===== config.mk =====
export PLATFORM = asap7
export DESIGN_NAME = lcd12864_gfx_ctrl
export DESIGN_NICKNAME = d
export VERILOG_FILES = /design/src/rtl/lcd12864_gfx_ctrl.sv
export SDC_FILE = /design/constraint.sdc
export NUM_CORES = 1
export LEC_CHECK = 0
export ABC_AREA = 1
export BUFFER_PORTS_ARGS = -buffer_cell BUFx4_ASAP7_75t_R
export CAP_MARGIN = 5
export CELL_PAD_IN_SITES_DETAIL_PLACEMENT = 0
export CELL_PAD_IN_SITES_GLOBAL_PLACEMENT = 2
export CORE_ASPECT_RATIO = 1.2
export CORE_MARGIN = 2.5
export CORE_UTILIZATION = 39
export CORNER = WC
export DETAILED_ROUTE_END_ITERATION = 8
export GPL_TIMING_DRIVEN = 0
export PLACE_DENSITY = 0.79
export SLEW_MARGIN = 20
export SYNTH_ARGS = -nofsm -noshare
export SYNTH_HDL_FRONTEND = slang
export SYNTH_SLANG_ARGS = --single-unit

===== constraint.sdc =====
# times in ps, capacitances in fF
create_clock -name clk -period 652 [get_ports clk]
set_input_delay 0 -clock clk [delete_from_list [all_inputs] [get_ports clk]]
set_output_delay 0 -clock clk [all_outputs]
set_load 1 [all_outputs]

===== src/rtl/lcd12864_gfx_ctrl.sv =====
// ST7920 128x64 graphic-mode controller (8-bit parallel, write-only).
// Runs power-on wait, init and clear once, then streams a framebuffer to GDRAM.
module lcd12864_gfx_ctrl #(
    parameter int CLK_DIV    = 1800,
    parameter int POR_WAIT   = 2000000,
    parameter int CLEAR_WAIT = 80000,
    parameter int ROWS       = 64,
    parameter int ROW_BYTES  = 16,
    parameter int ADDR_W     = 10
) (
    input  logic              clk,
    input  logic              rst,
    input  logic              start,
    input  logic              continuous,
    output logic              busy,
    output logic              done,
    output logic [ADDR_W-1:0] fb_addr,
    input  logic [7:0]        fb_data,
    output logic              lcd_rs,
    output logic              lcd_rw,
    output logic              lcd_en,
    output logic [7:0]        lcd_dat
);
    localparam int SLOT_LEN = 2 * CLK_DIV;
    localparam int SLOT_W   = $clog2(SLOT_LEN);
    localparam int ROW_W    = $clog2(ROWS);
    localparam int COL_W    = $clog2(ROW_BYTES);

    typedef enum logic [3:0] {
        S_POR, S_FUNC, S_DISP, S_CLR, S_CLR_WAIT, S_EXT, S_GFX,
        S_IDLE, S_SET_Y, S_SET_X, S_DATA, S_FIN
    } state_t;

    state_t            state, next_state;
    logic [SLOT_W-1:0] slot_cnt;
    logic [31:0]       wait_cnt;
    logic [ROW_W-1:0]  row;
    logic [ROW_W-1:0]  row_y;
    logic [COL_W-1:0]  col;
    logic [7:0]        data_q;
    logic              init_done;
    logic              in_slot, slot_end, last_col, last_row, upper_half;
    logic              por_done, clr_done;

    assign in_slot    = state inside {S_FUNC, S_DISP, S_CLR, S_EXT, S_GFX,
                                      S_SET_Y, S_SET_X, S_DATA};
    assign slot_end   = in_slot && (slot_cnt == SLOT_W'(SLOT_LEN - 1));
    assign last_col   = (col == COL_W'(ROW_BYTES - 1));
    assign last_row   = (row == ROW_W'(ROWS - 1));
    assign upper_half = (row >= ROW_W'(ROWS / 2));
    assign row_y      = upper_half ? row - ROW_W'(ROWS / 2) : row;
    assign por_done   = (wait_cnt + 32'd1 >= 32'(POR_WAIT));
    assign clr_done   = (wait_cnt + 32'd1 >= 32'(CLEAR_WAIT));
    assign lcd_rw     = 1'b0;

    // NOTE: sequential state uses non-blocking assignments so every register
    // samples the pre-edge values of the others.
    always_ff @(posedge clk) begin
        if (rst) state <= S_POR;
        else     state <= next_state;
    end

    always_comb begin
        next_state = state;
        unique case (state)
            S_POR:      if (por_done) next_state = S_FUNC;
            S_FUNC:     if (slot_end) next_state = S_DISP;
            S_DISP:     if (slot_end) next_state = S_CLR;
            S_CLR:      if (slot_end) next_state = S_CLR_WAIT;
            S_CLR_WAIT: if (clr_done) next_state = S_EXT;
            S_EXT:      if (slot_end) next_state = S_GFX;
            S_GFX:      if (slot_end) next_state = S_IDLE;
            S_IDLE:     if (start && init_done) next_state = S_SET_Y;
            S_SET_Y:    if (slot_end) next_state = S_SET_X;
            S_SET_X:    if (slot_end) next_state = S_DATA;
            S_DATA:     if (slot_end && last_col) next_state = last_row ? S_FIN : S_SET_Y;
            S_FIN:      next_state = continuous ? S_SET_Y : S_IDLE;
            default:    next_state = S_POR;
        endcase
    end

    // fb_addr runs one slot ahead of the data on the bus; it is held on the
    // second-to-last column so it never passes ROWS*ROW_BYTES-1.
    always_ff @(posedge clk) begin
        if (rst) begin
            slot_cnt  <= '0;
            wait_cnt  <= '0;
            row       <= '0;
            col       <= '0;
            fb_addr   <= '0;
            data_q    <= '0;
            init_done <= 1'b0;
        end else begin
            slot_cnt <= (in_slot && !slot_end) ? slot_cnt + 1'b1 : '0;
            wait_cnt <= ((state == S_POR && !por_done) ||
                         (state == S_CLR_WAIT && !clr_done)) ? wait_cnt + 32'd1 : '0;
            if (state == S_GFX && slot_end)
                init_done <= 1'b1;
            if ((state == S_SET_X || state == S_DATA) && slot_end)
                data_q <= fb_data;
            case (state)
                S_IDLE, S_FIN: begin
                    row     <= '0;
                    col     <= '0;
                    fb_addr <= '0;
                end
                S_SET_X: if (slot_end) begin
                    col     <= '0;
                    fb_addr <= fb_addr + 1'b1;
                end
                S_DATA: if (slot_end) begin
                    col <= col + 1'b1;
                    if (last_col) begin
                        if (!last_row) begin
                            row     <= row + 1'b1;
                            fb_addr <= fb_addr + 1'b1;
                        end
                    end else if (col != COL_W'(ROW_BYTES - 2)) begin
                        fb_addr <= fb_addr + 1'b1;
                    end
                end
                default: ;
            endcase
        end
    end

    // NOTE: every output gets a default first so no path can infer a latch.
    always_comb begin
        lcd_rs  = 1'b0;
        lcd_dat = 8'h00;
        busy    = (state != S_IDLE);
        done    = (state == S_FIN);
        lcd_en  = in_slot && (slot_cnt != '0) && (slot_cnt <= SLOT_W'(CLK_DIV));
        case (state)
            S_FUNC:  lcd_dat = 8'h30;
            S_DISP:  lcd_dat = 8'h0C;
            S_CLR:   lcd_dat = 8'h01;
            S_EXT:   lcd_dat = 8'h34;
            S_GFX:   lcd_dat = 8'h36;
            S_SET_Y: lcd_dat = 8'h80 | 8'(row_y);
            S_SET_X: lcd_dat = upper_half ? 8'h88 : 8'h80;
            S_DATA: begin
                lcd_rs  = 1'b1;
                lcd_dat = data_q;
            end
            default: ;
        endcase
    end
endmodule


Word-level counts from Yosys, hierarchy flattened
Cells that the tools add are included.

Logic and storage cells: 110. Input port bits: 12. Output and inout port bits: 23. Bits in registers: 77.

Bitwise logic cells: 2. Reduce and logical (&&, ||, !) cells: 27. Magnitude comparators: 4. Add/subtract/negate cells: 6. Mux-type cells: 31. Eq/ne operators: 32.

Operators with widths (count): 8-bit one-hot mux with 8 select lines (1); 4-bit 2-to-1 mux (15); 10-bit 2-to-1 mux (5); 4-bit one-hot mux with 12 select lines (1); 32-bit by 1-bit adder with 32-bit output (second input constant) (1); 32-bit by 17-bit >= comparator with 1-bit output (second input constant) (1); 32-bit by 21-bit >= comparator with 1-bit output (second input constant) (1); 10-bit one-hot mux with 3 select lines (1); 2-bit != test (second input constant) (14); 6-bit 2-to-1 mux (4); 4-bit == test (second input constant) (5); 4-bit by 3-bit == test with 1-bit output (second input constant) (4); 12-bit by 1-bit adder with 12-bit output (second input constant) (1); 12-bit == test (second input constant) (1); 12-bit by 11-bit less-or-equal comparator with 1-bit output (second input constant) (1); 4-bit one-hot mux with 3 select lines (1); 6-bit one-hot mux with 2 select lines (1); 12-bit nonzero test (1); 11-bit AND reduction (1); 10-bit by 1-bit adder with 10-bit output (second input constant) (1); 1-bit logical AND (10); 4-bit by 2-bit == test with 1-bit output (second input constant) (2); 8-bit nonzero test (1); 6-bit by 1-bit adder with 6-bit output (second input constant) (1); 21 further kinds (27).

Depth between registers and ports, before layout
Gate-level depths: netlist of the first run.

Depth in word-level cells: 7. Mapped depth: 16. Depth with buffers taken out: 15.

Worst setup path before layout of the first run
OpenSTA, ideal clock, no wires.

Path type: register -> register. Start: register wait_cnt[0]. End: register state[3]. Path buffers: 0. Arrival: 560.6 ps. Data required time: 622.0 ps. Stages on the path, launching flop included: 14. Library setup time: 30.0 ps. Period minus slack after synthesis: 590.6 ps. Path slack: 61.4 ps. Cell sequence: DFFHQNx1 -> NOR2x2 -> NAND2x2 -> NOR2x2 -> NAND3x1 -> XNOR2x2 -> NAND2x1 -> NOR2x1 -> NAND2x1 -> NOR2x1 -> NAND2x2 -> NAND3x1 -> AND2x2 -> NOR2x2.

Cells in the longest elaborated chain, start to end: 4. Elaborated cells between the ends (all ways): 6. Those cells by class: add/sub (1); order compare (2); eq/ne (2); reduce/logical (1).

RTL lines: start: declaration (RTL line 36) `logic [31:0] wait_cnt;`; start signal: assignment (RTL line 95) `wait_cnt <= ((state == S_POR && !por_done) ||`; 32-bit by 1-bit adder with 32-bit output * (RTL line 52, 53); 32-bit by 17-bit >= comparator with 1-bit output or 32-bit by 21-bit >= comparator with 1-bit output (tied branches) (RTL line 53, 52); 2-bit != test (no line); 11-bit AND reduction (no line) *; end signal: assignment (RTL line 60) `else state <= next_state;`; end: declaration (RTL line 34) `state_t state, next_state;`.

Every way passes the cells marked *; elsewhere a longest branch is shown, timed or not. A chain may end at the register's enable or synchronous reset.

Final worst setup path of the first run
Start: register wait_cnt[8]. End: register state[3].

Same word-level chain as after synthesis.

==> metrics.md, run 1 <==
| Metric | Value |
|---|---|
| GPL Wtd Cong | `0.536` |
| Power share of the sequential group | `43.5%` |
| DR DRC count | `0` |
| Total CTS buffers | `9` |
| Fin Clk Skew | `6.41 ps` |
| Die width | `17.6 um` |
| Final hold viol count | `0` |
| Capturing point of the worst reg2reg path | `state[3]` |
| CP Launch Type | `flop` |
| Hold crit path type | `in -> reg` |
| Reg2reg start | `wait_cnt[8]` |
| Worst Setup End Kind | `flop` |
| Synth cell types | `29` |
| Sw Share | `34.0%` |
| Root buffer cell | `BUFx4` |
| WL final | `1510 um` |
| Share of layout cells above drive strength 1 | `26.5%` |
| Clk sink count | `77` |
| Synth warn | `1` |
| Run status | `finished, final reports clean` |
| FMAX | `1610 MHz` |
| Largest net degree at the start of global routing | `15` |
| Design area | `85.1 um^2` |
| Pre-CTS setup slack | `-4.84 ps` |
| Gr ovfl total | `0` |
| Hpwl dp | `1200 um` |
| FF-to-FF setup slack | `29 ps` |
| Arr. time, crit path | `697 ps` |
| Max-cap check violation count | `0` |
| Average wire per standard cell | `1.78 um` |
| Hold path endpoint | `data_q[6]` |
| FILL cells | `1001` |
| Final setup margin | `29.1 ps` |
| Comb power frac | `31.2%` |
| Nets | `743` |
| Post-synthesis sequential area ratio | `30.4%` |
| Setup violators final | `0` |
| Rel. slew slack | `54.1%` |
| Initial core utilization | `39.9%` |
| Design Power | `0.278 mW` |
| Post-DRT Antenna Nets | `0` |
| Routed wl M4 | `92 um` |
| Port buffer count | `32` |
| Clk buf depth | `2` |
| Cell Area, Placed | `80.8 um^2` |
| Top Ports | `35` |
| Internal power | `0.182 mW` |
| Uppermost layer routed | `M5` |
| CTS tree | `built` |
| Worst slew pin tran | `147 ps` |
| Clock power share | `25.3%` |
| Die H | `20.1 um` |
| Hold Startpoint | `fb_data[6]` |
| Setup Crit Path Kind | `reg -> reg` |
| Layout area overhead | `15.1%` |
| Total GRT Usage | `5.30%` |
| FP Rows | `55` |
| LEAKAGE | `1050 nW` |
| Critical path fanouts, max | `6` |
| N_diodes | `0` |
| M2 wire length | `580 um` |
| Data required, critical path | `726 ps` |
| Die area | `353 um^2` |
| Pwr Density | `3270 mW/mm^2` |
| Slew Limit Fails | `0` |
| Synth Cell Area | `73.9 um^2` |
| Via density | `6.01` |
| Hold depth | `4` |
| Commonest cells after routing, fill and taps aside | `NAND2x1, NOR2x1, INVx1` |
| Total iterations of the first detailed-routing run | `4` |
| Commonest non-fill, non-tap cell in the layout | `NAND2x1` |
| Setup TNS | `0 ps` |
| Sw Pwr | `0.0946 mW` |
| M3 wire length | `795 um` |
| DR iter-0 viols | `111` |
| Peak supply drop | `0.997 mV` |
| Skew-Pair Late Insertion Delay | `96 ps` |
| H-tree levels | `3` |
| Core area | `185 um^2` |
| Clk slew on worst S/H paths | `43 ps` |
| Post-layout min period | `623 ps` |
| First-pass GRT wire length | `2410 um` |
| FF-to-FF path depth | `14` |
| Crit. Startpoint | `wait_cnt[8]` |
| Synthesis-stage register bit count | `77` |
| Routed via count | `5086` |
| Mean area per synthesized cell | `0.115 um^2` |
| Cell count after synthesis | `645` |
| Crit share post-route | `95.5%` |
| Vias in the first global route | `5050` |
-- layer usage --
metal	track usage (%)	vias up
M1	-	2193
M2	10.4	2731
M3	11.5	128
M4	1.98	34
M5	1.63	0
M6	0	0
M7	0	-
-- cells in the mapped netlist --
| cell | n | area [um^2] |
|---|---|---|
| INVx2 | 4 | 0.233 |
| OA211x2 | 12 | 1.40 |
| AOI211x1 | 2 | 0.350 |
| BUFx4f | 1 | 0.117 |
| AO32x1 | 2 | 0.233 |
| AND3x1 | 52 | 4.55 |
| NOR2x1 | 95 | 8.31 |
| NOR3x1 | 6 | 0.962 |
| NOR2x2 | 11 | 1.60 |
| INVx1 | 93 | 4.07 |
| NAND2x2 | 8 | 1.17 |
| OR4x1 | 1 | 0.102 |
| AO221x1 | 3 | 0.437 |
| AND2x2 | 19 | 1.66 |
| DFFHQNx1 | 77 | 22.5 |
| AOI21x1 | 11 | 1.28 |
| NAND3x1 | 13 | 2.08 |
| NAND2x1 | 106 | 9.27 |
| OAI21x1 | 26 | 3.03 |
| BUFx3 | 2 | 0.175 |
| OR3x1 | 11 | 0.962 |
| AO21x1 | 32 | 2.80 |
| BUFx6f | 1 | 0.146 |
| XOR2x2 | 12 | 1.92 |
| OA21x2 | 10 | 1.02 |
| AND4x1 | 5 | 0.510 |
| BUFx2 | 19 | 1.39 |
| XNOR2x2 | 10 | 1.60 |
| TIELOx1 | 1 | 0.0437 |
-- cell type report --
cell class | count | area (um^2) | share of cell area [%]
Multi-Input combinational cell | 447 | 45.5 | 53.5
Sequential cell | 77 | 22.5 | 26.4
Timing Repair Buffer | 64 | 5.61 | 6.60
Inverter | 97 | 4.33 | 5.09
Tap cell | 110 | 3.21 | 3.77
Buffer | 23 | 1.82 | 2.14
Clock buffer | 10 | 1.04 | 1.22
Clock inverter | 6 | 0.569 | 0.668
Tie cell | 12 | 0.525 | 0.617
-- what timing repair did --
action                                 in CTS  in global routing
endpoints found under the hold margin      21                  0
pin swaps                                   0                  3
resized for setup                           2                  4
setup buffers                               1                 19
hold buffers                               12                  0
setup endpoints to repair                   7                 22
-- power groups by stage --
stage               combinational (mW)  clock [mW]  sequential, mW
global placement                0.0847           0           0.126
global route                    0.0922      0.0753           0.121
floorplan                       0.0684           0           0.125
CTS                             0.0867      0.0718           0.121
detailed placement              0.0846           0           0.126
finish                          0.0868      0.0702           0.121
-- worst max-delay path: stages (launching register included) --
cell and delay [ps]:
DFFHQNx1 107, NOR2x1 48, NAND2x1 38, NOR2x1 41, NAND2x1 41, NOR2x1 35
XOR2x2 47, NAND2x1 18, NOR2x1 27, NAND2x1 33, NOR2x1 33, NAND2x2 29
NAND3x1 37, AND2x2 48, NOR2x2 15
-- flip-flops by register name, indices dropped and copies added (netlist names) --
| signal | cells |
|---|---|
| data_q | 8 |
| fb_addr | 10 |
| row | 6 |
| col | 4 |
| init_done | 1 |
| slot_cnt | 12 |
| state | 4 |
| wait_cnt | 32 |
-- per-stage QoR --
| step | hold slack, ps | utilization (%) | std cells |
|---|---|---|---|
| after floorplan | 34.6 | - | 656 |
| final | 13.4 | 45.9 | 846 |
| after detailed placement | 49.6 | 43.6 | 798 |
| after CTS | 8.44 | 45.1 | 827 |
| after global placement | 49.4 | 43.6 | 798 |
| after global routing | 5.04 | 45.9 | 846 |
-- worst max-delay path by stage --
| stage | to | slack, ps | depth (start not counted) |
|---|---|---|---|
| after floorplan | state[3] | 61 | 13 |
| after global placement | fb_addr[5] | 4 | 10 |
| after detailed placement | state[3] | -5 | 15 |
| after CTS | state[3] | 0.5 | 13 |
| after global routing | wait_cnt[17] | -1 | 16 |
| final | state[3] | 29 | 14 |
-- cell families after synthesis --
kind of cell,after synthesis,synth area share (%)
and+or+nand+nor,327,42.2
xor gates and xnor gates,22,4.78
DFF,77,30.4
buffers and inverters,120,8.29
AOI/OAI and AO/OA,98,14.3
other,1,0.0592
No activity file was read; power rests on OpenSTA's default activity.
==> run 2, diff against run 1 <==
BUFFER_PORTS_ARGS = -buffer_cell BUFx2_ASAP7_75t_R   (was -buffer_cell BUFx4_ASAP7_75t_R)
==> run 2 against run 1 <==
Final cell count up 0.47%. Sequential power is essentially flat. Combinational power decreased by 2.8%. Total power grew 2.1%. Sequential share of layout area increased by 0.14 points. Critical path type unchanged. Hold slack worse by 3.8 ps. Largest power group unchanged. Setup slack improved by 0.21 ps. Sequential cell count unchanged. Clock skew up 0.89 ps.
==> metrics.md, run 2 (synthesis results as in run 1) <==
| Metric | Value |
|---|---|
| Comb power frac | `29.7%` |
| Average wire per standard cell | `1.74 um` |
| Setup Crit Path Kind | `reg -> reg` |
| Cell Area, Placed | `79.9 um^2` |
| Sw Pwr | `0.0923 mW` |
| Rel. slew slack | `53.7%` |
| Port buffer count | `32` |
| WL final | `1480 um` |
| Commonest cells after routing, fill and taps aside | `NAND2x1, NOR2x1, INVx1` |
| Setup TNS | `0 ps` |
| Largest net degree at the start of global routing | `14` |
| Placed insts | `798` |
| Share of layout cells above drive strength 1 | `26.9%` |
| CP Launch Type | `flop` |
| Arr. time, crit path | `696 ps` |
| Clk slew on worst S/H paths | `40 ps` |
| LEAKAGE | `1010 nW` |
| Reg with most FFs | `wait_cnt` |
| Layout area overhead | `14.6%` |
| Largest register FFs | `32` |
| FMAX | `1610 MHz` |
| Die width | `17.6 um` |
| Max-cap check violation count | `0` |
| Hold crit path type | `in -> reg` |
| Post-DRT Antenna Nets | `0` |
| CTS tree | `built` |
| Root buffer cell | `BUFx4` |
| Die H | `20.1 um` |
| Skew-Pair Late Insertion Delay | `95 ps` |
| Clock power share | `27.5%` |
| Critical path fanouts, max | `6` |
| Vias in the first global route | `4902` |
| Worst Setup End Kind | `flop` |
| Clk buf depth | `2` |
| FF-to-FF setup slack | `29 ps` |
| Final setup margin | `29.3 ps` |
| H-tree levels | `3` |
| Data required, critical path | `725 ps` |
| Final hold viol count | `0` |
| Hpwl dp | `1180 um` |
| RSZ-0062 raised after global routing | `yes` |
| Non-Filler Instances | `850` |
| Via density | `5.94` |
| First-pass GRT wire length | `2360 um` |
| Pre-CTS setup slack | `0.830 ps` |
| Total CTS buffers | `9` |
| Sw Share | `32.5%` |
| Gr ovfl total | `0` |
| Pwr Density | `3350 mW/mm^2` |
| Nets | `747` |
| Run status | `finished, final reports clean` |
| Power share of the sequential group | `42.8%` |
| Total GRT Usage | `5.18%` |
| Design Power | `0.284 mW` |
| Die area | `353 um^2` |
| Hold slack final | `9.65 ps` |
| DR iter-0 viols | `75` |
| Top Ports | `35` |
| Total iterations of the first detailed-routing run | `3` |
| DR DRC count | `0` |
| N_diodes | `0` |
| Fin Clk Skew | `7.29 ps` |
| GPL Wtd Cong | `0.536` |
| Routed via count | `5048` |
| Regs by FF count | `wait_cnt: 32 flops, slot_cnt: 12 flops, fb_addr: 10 flops` |
| Commonest non-fill, non-tap cell in the layout | `NAND2x1` |
| Design area | `84.7 um^2` |
| FP Rows | `55` |
| Initial core utilization | `39.9%` |
| Post-layout min period | `623 ps` |
| Crit share post-route | `95.5%` |
| Slew Limit Fails | `0` |
| Peak supply drop | `1.01 mV` |
| Worst slew pin tran | `148 ps` |
| Clk sink count | `77` |
| Internal power | `0.190 mW` |
| Final Util | `45.7%` |
| Setup violators final | `0` |
| Core area | `185 um^2` |
## run 2: per-layer routing
metal  global-route usage (%)  routed length, um  vias up
M6                          0                  0        0
M7                          0                  0        -
M1                          -                  -     2201
M4                       2.19                114       34
M5                       1.46                 36        0
M2                       10.4                564     2668
M3                       11.0                760      145
## run 2: final timing paths
path / endpoint / startpoint / depth (start not counted)
setup / recovery: state[1] / wait_cnt[9] / 14
hold / removal: state[3] / continuous / 5
setup reg to reg: state[1] / wait_cnt[9] / 14
hold reg to reg: fb_addr[2] / fb_addr[2] / 1
## run 2: worst max-delay path, cell delays in order (launching register included)
cell	delay, ps
DFFHQNx1	108
NOR2x1	53
NAND2x1	41
INVx1	42
NAND2x2	41
NOR2x2	30
XOR2x2	45
NAND2x1	22
NOR2x1	26
NAND2x1	33
NOR2x1	31
NAND2x2	28
NAND3x1	37
AND2x2	48
NOR2x2	15
## run 2: timing repair
item                                    4_1_cts  5_1_grt
hold buffers                                 12        7
gates resized for setup                       1        5
endpoints found under the setup margin        7       24
pin swaps                                     0        2
hold endpoints to repair                     21        7
gates cloned                                  0        0
setup buffers                                 1       16
## run 2: final cells by class
cell class	instances	area, um^2
Tap cell	110	3.21
Sequential cell	77	22.5
Clock inverter	4	0.350
Buffer	23	1.82
Tie cell	12	0.525
Timing Repair Buffer	68	4.97
Inverter	97	4.32
Fill cell	1011	101
Clock buffer	12	1.50
Multi-Input combinational cell	447	45.5
## run 2: power groups by stage
stage	logic [mW]	registers, mW	clock network [mW]
floorplan	0.0684	0.125	0
global placement	0.0815	0.126	0
detailed placement	0.0817	0.126	0
CTS	0.0831	0.122	0.0799
global route	0.0897	0.122	0.0841
finish	0.0844	0.121	0.0779
